==> src/rtl/result_logger_if.sv <==
// result_logger_if: capture inputs, show-ahead drain handshake and status of result_logger.
// out_ts exists only when RESULT_LOGGER_TS_EN is defined.
interface result_logger_if #(
  parameter int DATA_WIDTH = 32,
  parameter int DEPTH = 8,
  parameter int TS_WIDTH = 16
);
  logic enable;
  logic [DATA_WIDTH-1:0] Result;
  logic out_valid;
  logic out_ready;
  logic [DATA_WIDTH-1:0] out_data;
  logic [$clog2(DEPTH):0] count;
  logic overflow;
  logic [7:0] drop_count;
`ifdef RESULT_LOGGER_TS_EN
  logic [TS_WIDTH-1:0] out_ts;
  modport master (
    input enable, Result, out_ready,
    output out_valid, out_data, out_ts, count, overflow, drop_count
  );
  modport slave (
    output enable, Result, out_ready,
    input out_valid, out_data, out_ts, count, overflow, drop_count
  );
`else
  logic unused_ts_width;
  assign unused_ts_width = ^TS_WIDTH;
  modport master (
    input enable, Result, out_ready,
    output out_valid, out_data, count, overflow, drop_count
  );
  modport slave (
    output enable, Result, out_ready,
    input out_valid, out_data, count, overflow, drop_count
  );
`endif
endinterface

==> src/rtl/result_logger.sv <==
// result_logger: logs changes of the CPU result into a show-ahead FIFO with sticky overflow and drop count.
// Define RESULT_LOGGER_TS_EN to add a free-running timestamp stored with each entry.
module result_logger #(
  parameter int DATA_WIDTH = 32,
  parameter int DEPTH = 8,
  parameter int TS_WIDTH = 16
) (
  input logic clk,
  input logic rst,
  result_logger_if.master bus
);
  localparam int AW = $clog2(DEPTH);
  localparam logic [AW:0] FULL = (AW+1)'(DEPTH);
  logic [DATA_WIDTH-1:0] mem [DEPTH];
  logic [DATA_WIDTH-1:0] last_value;
  logic [AW-1:0] rd_ptr;
  logic [AW-1:0] wr_ptr;
  logic [AW:0] cnt;
  logic primed;
  logic overflow;
  logic [7:0] drops;
  logic capture;
  logic pop;
  logic push;
  assign capture = bus.enable && (!primed || bus.Result != last_value);
  assign pop = (cnt != '0) && bus.out_ready;
  // a full FIFO still accepts an event when the head leaves in the same edge
  assign push = capture && (cnt != FULL || pop);
  always_ff @(posedge clk or posedge rst)
    if (rst) begin
      last_value <= '0;
      primed <= 1'b0;
      rd_ptr <= '0;
      wr_ptr <= '0;
      cnt <= '0;
      overflow <= 1'b0;
      drops <= '0;
    end else begin
      if (capture) begin
        last_value <= bus.Result;
        primed <= 1'b1;
      end
      if (push) wr_ptr <= wr_ptr + 1'b1;
      if (pop) rd_ptr <= rd_ptr + 1'b1;
      cnt <= cnt + (AW+1)'(push) - (AW+1)'(pop);
      if (capture && !push) begin
        overflow <= 1'b1;
        drops <= drops + 8'(drops != 8'hff);
      end
    end
  always_ff @(posedge clk)
    if (push) mem[wr_ptr] <= bus.Result;
  assign bus.out_valid = cnt != '0;
  assign bus.out_data = mem[rd_ptr];
  assign bus.count = cnt;
  assign bus.overflow = overflow;
  assign bus.drop_count = drops;
`ifdef RESULT_LOGGER_TS_EN
  logic [TS_WIDTH-1:0] ts;
  logic [TS_WIDTH-1:0] ts_mem [DEPTH];
  always_ff @(posedge clk or posedge rst)
    if (rst) ts <= '0;
    else ts <= ts + 1'b1;
  always_ff @(posedge clk)
    if (push) ts_mem[wr_ptr] <= ts;
  assign bus.out_ts = ts_mem[rd_ptr];
`else
  logic unused_ts_width;
  assign unused_ts_width = ^TS_WIDTH;
`endif
endmodule

==> src/flat_wrapper.sv <==
// flat-port wrapper written by rule: the top's interface ports become plain ports
module result_logger_flat 
#(
  parameter int DATA_WIDTH = 32,
  parameter int DEPTH = 8,
  parameter int TS_WIDTH = 16
)
  (clk, rst, bus_enable, bus_Result, bus_out_ready, bus_out_valid, bus_out_data, bus_count, bus_overflow, bus_drop_count);
  result_logger_if #(.DATA_WIDTH(DATA_WIDTH), .DEPTH(DEPTH), .TS_WIDTH(TS_WIDTH)) bus_i ();
  input logic clk;
  input logic rst;
  input wire logic [$bits(bus_i.enable)-1:0] bus_enable;
  input wire logic [$bits(bus_i.Result)-1:0] bus_Result;
  input wire logic [$bits(bus_i.out_ready)-1:0] bus_out_ready;
  output wire logic [$bits(bus_i.out_valid)-1:0] bus_out_valid;
  output wire logic [$bits(bus_i.out_data)-1:0] bus_out_data;
  output wire logic [$bits(bus_i.count)-1:0] bus_count;
  output wire logic [$bits(bus_i.overflow)-1:0] bus_overflow;
  output wire logic [$bits(bus_i.drop_count)-1:0] bus_drop_count;
  assign bus_i.enable = bus_enable;
  assign bus_i.Result = bus_Result;
  assign bus_i.out_ready = bus_out_ready;
  assign bus_out_valid = bus_i.out_valid;
  assign bus_out_data = bus_i.out_data;
  assign bus_count = bus_i.count;
  assign bus_overflow = bus_i.overflow;
  assign bus_drop_count = bus_i.drop_count;
  result_logger #(.DATA_WIDTH(DATA_WIDTH), .DEPTH(DEPTH), .TS_WIDTH(TS_WIDTH)) u_core (.clk(clk), .rst(rst), .bus(bus_i));
endmodule
==> config.mk <==
export PLATFORM = ihp-sg13g2
export DESIGN_NAME = result_logger_flat
export DESIGN_NICKNAME = d
export VERILOG_FILES = /design/src/rtl/result_logger_if.sv /design/src/rtl/result_logger.sv /design/src/flat_wrapper.sv
export SDC_FILE = /design/constraint.sdc
export NUM_CORES = 1
export LEC_CHECK = 0
export BUFFER_PORTS_ARGS = -buffer_cell sg13g2_buf_2
export CORE_MARGIN = 18
export CORE_UTILIZATION = 60
export CTS_CLUSTER_SIZE = 6
export DETAILED_ROUTE_END_ITERATION = 8
export HOLD_SLACK_MARGIN = 0.12
export PLACE_DENSITY = 0.86
export SYNTH_ARGS = -nofsm -noshare
export SYNTH_HDL_FRONTEND = slang
export SYNTH_SLANG_ARGS = --single-unit
==> constraint.sdc <==
create_clock -name clk -period 2.14 [get_ports clk]
set_input_delay 0.214 -clock clk [delete_from_list [all_inputs] [get_ports clk]]
set_output_delay 0.214 -clock clk [all_outputs]
set_load 0.01 [all_outputs]
==> results of run 1 <==
flip-flops by register name, indices dropped and copies added, names as in the netlist:
name and count:
u_core.wr_ptr 3, u_core.rd_ptr 3, u_core.primed 1, u_core.bus.drop_count 8, u_core.bus.overflow 1, u_core.last_value 32
u_core.bus.count 4, u_core.mem 256
cells by family after synthesis:
kind of cell	synth area share, %
flip-flops	56.8
buffers and inverters	6.74
XOR/XNOR	2.08
other	0.0273
AO/OA/AOI/OAI	0.546
multiplexers	31.2
AND/OR/NAND/NOR	2.58
worst max-delay path, cell delays in order:
cell	delay, ns
dlygate4sd3_1	0.36
buf_2	0.11
xnor2_1	0.14
nand4_1	0.21
nor4_2	0.17
nand4_1	0.23
and2_2	0.17
buf_1	0.12
nand3b_1	0.13
buf_8	0.11
buf_2	0.17
mux2_1	0.20
metal layers:
metal	share of wire [%]	wire length (um)	up-vias
Metal1	-	-	4356
Metal3	42	19800	149
Metal5	0	0	-
Metal2	56	26500	4048
Metal4	1.9	897	0
power by group through the flow:
stage / combinational, W / sequential [W] / clock [W]
floorplan: 0.00506 / 0.0118 / 0
global placement: 0.00622 / 0.0122 / 0
detailed placement: 0.00634 / 0.0123 / 0
CTS: 0.00645 / 0.0123 / 0.00594
global route: 0.00690 / 0.0125 / 0.00616
finish: 0.00644 / 0.0123 / 0.00594
area by class of cell:
| class | count | area [um^2] | area share [%] |
|---|---|---|---|
| flip-flops and latches | 308 | 15100 | 47.3 |
| multi-input cells | 513 | 9690 | 30.4 |
| clock buffers | 65 | 2750 | 8.63 |
| repair buffers | 234 | 2430 | 7.62 |
| tie cells | 256 | 1860 | 5.82 |
| inverters | 15 | 81.6 | 0.256 |
| clock inverters | 1 | 10.9 | 0.0341 |
what timing repair did:
action | CTS | global route
endpoints found under the setup margin | 0 | 119
endpoints found under the hold margin | 23 | 5
hold buffers | 20 | 5
resized for setup | 0 | 7
setup buffers | 0 | 4
cell usage after synthesis, drive strengths merged:
cell | count | area [um^2]
inv | 15 | 81.6
xnor2 | 33 | 479
buf | 99 | 1710
and2 | 2 | 20.0
a22oi | 2 | 21.7
nor2b | 3 | 27.2
o21ai | 9 | 81.6
nand3 | 8 | 72.6
tiehi | 1 | 7.26
nor4 | 7 | 87.1
a21oi | 3 | 27.2
nand4 | 13 | 142
or2 | 5 | 45.4
a221oi | 1 | 14.5
nor3 | 8 | 72.6
dfrbpq | 308 | 15100
xor2 | 5 | 72.6
nand3b | 1 | 12.7
nand2b | 4 | 36.3
mux2 | 323 | 5860
and4 | 1 | 14.5
mux4 | 64 | 2440
nor2 | 8 | 58.1
nand2 | 13 | 98.0
metrics by stage:
step | worst slack, ns | cells | hold slack [ns] | power [W] | util [%]
2_1_floorplan | 0.549 | 1191 | 0.264 | 0.0169 | -
3_3_place_gp | 0.0441 | 1297 | 0.276 | 0.0185 | 65.8
3_5_place_dp | 0.0321 | 1297 | 0.284 | 0.0187 | 65.8
4_1_cts | 0.0105 | 1383 | 0.121 | 0.0247 | 72.8
5_1_grt | -0.0253 | 1392 | 0.121 | 0.0255 | 73.2
6_report | 0.00299 | 1392 | 0.143 | 0.0247 | 73.2
worst max-delay path by stage:
stage	cells after the start	to	startpoint
final	12	u_core.mem[3][14]$_DFFE_PP_	bus_Result[24]
after global routing	12	u_core.mem[4][1]$_DFFE_PP_	bus_Result[24]
after CTS	11	u_core.mem[7][20]$_DFFE_PP_	bus_Result[2]
after detailed placement	10	u_core.mem[7][20]$_DFFE_PP_	bus_Result[24]
after global placement	10	u_core.mem[7][3]$_DFFE_PP_	bus_Result[2]
after floorplan	13	u_core.mem[1][21]$_DFFE_PP_	bus_Result[29]
==> impl_metrics.yaml, run 1 <==
timing:
  finalSetupViolations: 0
  finalSetupTns_ns: 0
  worst_slew_pin_slew_ns: 0.863
  post-route-period-util_pct: 99.9
  period_needed_ns: 2.14
  maxSlewHeadroom_pct: 65.6
  hold_violations: 0
  clock_skew_ns: 0.0175
  maxSlewViolCount: 0
  drv_fanout: 0
  fmax_mhz: 468
finish:
  areaGrowthSynthToFinish_pct: 20.1
  most-common-layout-cells: "323 x mux2_1, 308 x dfrbpq_1, 256 x tiehi, 103 x buf_2, 82 x buf_1"
  layout_commonest_cell: "mux2_1"
  final_nets: 1425
  final.fill_count: 1573
  finalInstanceArea_mm2: 0.0319
  drive_gt1_share_pct: 14.3
  diodes: 0
clocking:
  cts-buffers-inserted: 61
  cts_num_sinks: 308
  insertion_delay_ns: 0.34
  clk_pin_slew_worst_paths_ns: 0.03
  cts_tree: "done"
  cts_buffer_depth: 3
  cts-htree-levels: 3
  clockRootBuffer: "buf_8"
power_and_ir_drop:
  power_density_mw_per_mm2: 774
  internal_power_w: 0.0194
  ir_worst_vdd_mv: 8.22
  pwr-share-seq_pct: 49.8
  p_switching_w: 0.00526
  leakagePower_nw: 1030
  switching_share_pct: 21.3
  clock_power_share_pct: 24.1
  combPwrFrac_pct: 26.1
yosys:
  syn_area_per_cell_um2: 28.4
  synth_cell_type_count: 31
  synth_area_mm2: 0.0266
  seq_area_frac_synth_pct: 56.8
  ys_ff_latch: 308
  yosysWarnings: 1
  syn_inst: 936
flow_run:
  cap_violations: 0
drt:
  vias_per_cell: 6.14
  wl_per_cell_um: 33.9
  vias: 8553
  drt_iter0_markers: 528
  dr.pass1.iters: 5
  ant_nets: 0
  wl_mm: 47.2
  drc: 0
global_route:
  grt_use_metal4_pct: 0.129
  first_global_vias: 9359
  grt_usage_pct: 9.98
  grt_pass1_wl_mm: 70.5
  grt_max_degree: 9
  gr-usage-metal2_pct: 25.4
  antenna_found_initial: 0
  gr-max-usage-layer: "Metal2"
  grt-ovfl-total: 0
  use_metal3_pct: 15.4
floorplan:
  taps: 0
  die_w_um: 246
  io_pins: 82
  placementRows: 55
  fp.dieH_um: 246
  start_util_pct: 60.9
  die_area_mm2: 0.0607
  core_mm2: 0.0436
worst_hold_path:
  hold_path_startpoint: "bus_Result[26]"
  whs_path_depth: 2
  min_to: "u_core.mem[4][26]$_DFFE_PP_"
  hold_class: "in2reg"
setup_path:
  reg2reg_from: "u_core.last_value[24]$_DFFE_PP0P_"
  cp.required_ns: 2.34
  critPathKind: "in2reg"
  worst_setup_path_end_kind: "register"
  critPathLaunchType: "input port"
  r2r-end: "u_core.mem[3][14]$_DFFE_PP_"
  r2r_slack_ns: 0.14
  worstPathMaxFanout: 8
  critPathArrivalTime_ns: 2.34
  worst-r2r-cell-count: 10
placed_design:
  io_buffers: 81
  hpwl_mm: 33.3
  gp_congestion: 0.491
  dpl-instance-area_mm2: 0.0287
status:
  status: "completed"
Note: power is estimated with default switching activity, not from simulation.
==> run 2: changes to the inputs <==
Settings changed: PLACE_DENSITY 0.86 to 0.82.
==> impl_metrics.yaml, run 2 (synthesized netlist as in run 1, its figures left out) <==
status:
  status: "completed"
clocking:
  insertion_delay_ns: 0.33
  cts_num_sinks: 308
  cts-buffers-inserted: 61
  cts_tree: "done"
  cts_buffer_depth: 3
  clk_pin_slew_worst_paths_ns: 0.02
  clockRootBuffer: "buf_8"
  cts-htree-levels: 3
power_and_ir_drop:
  clock_power_share_pct: 24.1
  finalPower_w: 0.0246
  power_density_mw_per_mm2: 770
  p_switching_w: 0.00519
  pwr-share-seq_pct: 49.9
  combPwrFrac_pct: 26.1
  switching_share_pct: 21.1
  leakagePower_nw: 1020
  internal_power_w: 0.0194
  ir_worst_vdd_mv: 24.9
global_route:
  antenna_found_initial: 0
  grt_pass1_wl_mm: 70.0
  grt_usage_pct: 9.93
  first_global_vias: 9308
  grt-ovfl-total: 0
  grt_max_degree: 9
drt:
  vias: 8462
  wl_mm: 46.3
  drt_iter0_markers: 418
  wl_per_cell_um: 33.0
  dr.pass1.iters: 4
  drc: 0
  vias_per_cell: 6.04
  ant_nets: 0
floorplan:
  start_util_pct: 60.9
  core_mm2: 0.0436
  io_pins: 82
  die_area_mm2: 0.0607
  die_w_um: 246
  fp.dieH_um: 246
  taps: 0
  placementRows: 55
timing:
  maxSlewViolCount: 0
  fmax_mhz: 487
  period_needed_ns: 2.05
  finalSetupViolations: 0
  worst_slew_pin_slew_ns: 0.863
  hold_violations: 0
  drv_fanout: 0
  maxSlewHeadroom_pct: 65.6
  fin_hold_ws_ns: 0.143
  clock_skew_ns: 0.0102
  post-route-period-util_pct: 95.9
setup_path:
  worstPathMaxFanout: 7
  startpoint: "bus_Result[23]"
  worst_setup_path_end_kind: "register"
  cp.required_ns: 2.35
  critPathArrivalTime_ns: 2.26
  reg2reg_from: "u_core.last_value[9]$_DFFE_PP0P_"
  critPathLaunchType: "input port"
  critPathKind: "in2reg"
finish:
  most-common-layout-cells: "323 x mux2_1, 308 x dfrbpq_1, 256 x tiehi, 105 x buf_2, 90 x buf_1"
  diodes: 0
  final.fill_count: 1632
  drive_gt1_share_pct: 14.3
  utilization_pct: 73.3
  areaGrowthSynthToFinish_pct: 20.3
  final_cells: 1400
  final_nets: 1433
  layout_commonest_cell: "mux2_1"
  largest_reg_flops: 256
  regMostFlops: "u_core.mem"
worst_hold_path:
  hold_class: "in2reg"
  hold_path_startpoint: "bus_Result[14]"
placed_design:
  hpwl_mm: 33.4
  placedCellCount: 1304
  io_buffers: 81
  gp_congestion: 0.483
flow_run:
  cap_violations: 0
## run 2: final cells by class
type | instances | area, um^2 | share of cell area, %
Sequential cell | 308 | 15100 | 47.2
Multi-Input combinational cell | 513 | 9690 | 30.3
Clock buffer | 65 | 2750 | 8.61
Timing Repair Buffer | 242 | 2490 | 7.78
Tie cell | 256 | 1860 | 5.81
Inverter | 15 | 81.6 | 0.255
Clock inverter | 1 | 10.9 | 0.0341
## run 2: final timing paths
| path | endpoint | cells past startpoint | slack [ns] |
|---|---|---|---|
| worst max-delay path | u_core.mem[0][20]$_DFFE_PP_ | 10 | 0.09 |
| worst min-delay path | u_core.mem[1][14]$_DFFE_PP_ | 2 | 0.14 |
| worst max register to register | u_core.mem[3][23]$_DFFE_PP_ | 10 | 0.20 |
| worst min register to register | u_core.primed$_DFFE_PP0P_ | 1 | 0.28 |
| max in group asynchronous | u_core.last_value[11]$_DFFE_PP0P_ | 4 | 1.38 |
| min in group asynchronous | u_core.wr_ptr[1]$_DFFE_PP0P_ | 2 | 0.25 |
## run 2: timing repair
item                                   in CTS  in global routing
gates resized for setup                     0                  4
setup buffers                               0                  6
setup endpoints to repair                   0                150
hold buffers                               24                  0
endpoints found under the hold margin      34                  0
## run 2: power groups by stage
stage / Sequential, W / Combinational (W) / Clock, W
3_5_place_dp: 0.0123 / 0.00633 / 0
5_1_grt: 0.0125 / 0.00687 / 0.00616
2_1_floorplan: 0.0118 / 0.00506 / 0
4_1_cts: 0.0123 / 0.00643 / 0.00595
3_3_place_gp: 0.0122 / 0.00623 / 0
6_report: 0.0123 / 0.00641 / 0.00592
## run 2: worst max-delay path, stage by stage
cell and delay [ns]:
dlygate4sd3_1 0.36, buf_2 0.10, xnor2_1 0.13, nand4_1 0.08, nor4_2 0.05, nand4_1 0.07
and2_2 0.15, nand4_1 0.70, buf_8 0.26, mux2_1 0.14
## run 2: metrics by stage
step                      setup TNS, ns  area, um^2  setup WS (ns)
after floorplan                       0       28400          0.549
after global placement                0       28700         0.0415
after detailed placement              0       28700        0.00378
after CTS                             0       31900        0.00119
after global routing            -0.0380       32000        -0.0159
final                                 0       32000         0.0887
## run 2: layer usage
layer	routed length, um	vias up	GRT usage (%)
Metal1	-	4384	-
Metal2	25500	3977	24.8
Metal3	20200	97	15.8
Metal4	531	4	0
Metal5	25	-	0
==> run 3: changes to the inputs <==
Settings changed: CORE_UTILIZATION 60 to 65, PLACE_DENSITY 0.82 to 0.88.
Clock period 2.14 ns to 2.65 ns, I/O delays scaled along.
==> impl_metrics.yaml, run 3 (synthesized netlist as in run 1, its figures left out) <==
status:
  status: "completed"
floorplan:
  placementRows: 53
  die_area_mm2: 0.0567
  fp.dieH_um: 238
  taps: 0
  io_pins: 82
  start_util_pct: 65.8
  die_w_um: 238
  core_mm2: 0.0404
finish:
  most-common-layout-cells: "323 x mux2_1, 308 x dfrbpq_1, 256 x tiehi, 100 x buf_1, 96 x buf_2"
  final_nets: 1389
  drive_gt1_share_pct: 12.2
  areaGrowthSynthToFinish_pct: 17.1
  largest_reg_flops: 256
  register_area_mm2: 0.0151
  final.fill_count: 1370
  diodes: 0
  multi_input_area_mm2: 0.00968
  utilization_pct: 77.0
  regMostFlops: "u_core.mem"
  layout_commonest_cell: "mux2_1"
setup_path:
  critPathLaunchType: "input port"
  worst_setup_path_end_kind: "register"
  r2r-end: "u_core.mem[3][12]$_DFFE_PP_"
  critPathKind: "in2reg"
  startpoint: "bus_Result[18]"
  reg2reg_from: "u_core.last_value[1]$_DFFE_PP0P_"
  worst-r2r-cell-count: 10
  critPathArrivalTime_ns: 2.49
  cp.required_ns: 2.86
  r2r_slack_ns: 0.51
  worstPathMaxFanout: 8
clocking:
  postCtsSetupBuffers: 0
  cts_tree: "done"
  cts_num_sinks: 308
  clk_pin_slew_worst_paths_ns: 0.02
  cts_buffer_depth: 3
  insertion_delay_ns: 0.33
  cts-htree-levels: 3
  cts-buffers-inserted: 61
  clockRootBuffer: "buf_8"
timing:
  hold_violations: 0
  fin_hold_ws_ns: 0.142
  maxSlewViolCount: 0
  fin_ws_ns: 0.372
  rsz0062_at_grt: "no"
  maxSlewHeadroom_pct: 66.7
  finalSetupViolations: 0
  fmax_mhz: 439
  drv_fanout: 0
  post-route-period-util_pct: 85.9
  clock_skew_ns: 0.00709
  finalSetupTns_ns: 0
  worst_slew_pin_slew_ns: 0.834
  period_needed_ns: 2.28
global_route:
  grt_pass1_wl_mm: 70.7
  first_global_vias: 9288
  grt_usage_pct: 10.7
  antenna_found_initial: 0
  grt_max_degree: 9
  grt-ovfl-total: 0
power_and_ir_drop:
  ir_worst_vdd_mv: 9.02
  finalPower_w: 0.0198
  leakagePower_nw: 863
  power_density_mw_per_mm2: 636
drt:
  drc: 0
  dr.pass1.iters: 4
  ant_nets: 0
  vias: 8363
  drt_iter0_markers: 454
  wl_mm: 46.3
  wl_per_cell_um: 34.1
  vias_per_cell: 6.17
worst_hold_path:
  whs_path_depth: 3
  min_to: "u_core.last_value[21]$_DFFE_PP0P_"
  hold_path_startpoint: "bus_Result[21]"
  hold_class: "in2reg"
placed_design:
  post-place-ws_ns: 0.411
  io_buffers: 81
  gp_congestion: 0.486
  hpwl_mm: 32.4
flow_run:
  cap_violations: 0
==> run 3: how the worst max path moves through the flow <==
stage               depth (start not counted)                          end
CTS                                         9  u_core.mem[5][10]$_DFFE_PP_
detailed placement                         10   u_core.mem[5][5]$_DFFE_PP_
floorplan                                  13  u_core.mem[1][21]$_DFFE_PP_
global route                               12  u_core.mem[3][16]$_DFFE_PP_
global placement                           11  u_core.mem[6][22]$_DFFE_PP_
finish                                     12  u_core.mem[3][12]$_DFFE_PP_
==> run 3: cell type report <==
class,count,area share [%]
clock buffers,65,8.85
clock inverters,1,0.0350
inverters,15,0.263
multi-input cells,513,31.1
flip-flops and latches,308,48.5
tie cells,256,5.97
repair buffers,198,5.23
==> run 3: metrics by stage <==
stage               cell area [um^2]  instances
detailed placement             28300       1289
global placement               28300       1289
CTS                            31100       1355
finish                         31100       1356
floorplan                      28400       1191
global route                   31100       1356
==> run 3: power breakdown <==
group | internal (W) | switching [W]
clock network | 0.00329 | 0.00150
registers | 0.00909 | 0.000845
logic | 0.00317 | 0.00188
total | 0.0156 | 0.00422
==> run 3: critical path: stages <==
cell and delay, ns:
dlygate4sd3_1 0.37, buf_2 0.10, xnor2_1 0.12, nand4_1 0.15, nor4_2 0.16, nand4_1 0.18
and2_2 0.19, buf_1 0.14, nand3b_1 0.24, buf_4 0.21, buf_2 0.17, mux2_1 0.19
==> run 3: what timing repair did <==
action / CTS / global route
hold buffers: 0 / 1
resized for setup: 0 / 0
hold endpoints to repair: 0 / 1
==> run 3: metal layers <==
layer   wire (um)  GRT usage, %
Metal5         30             0
Metal4       1240         0.198
Metal3      19700          16.5
Metal2      25300          27.4
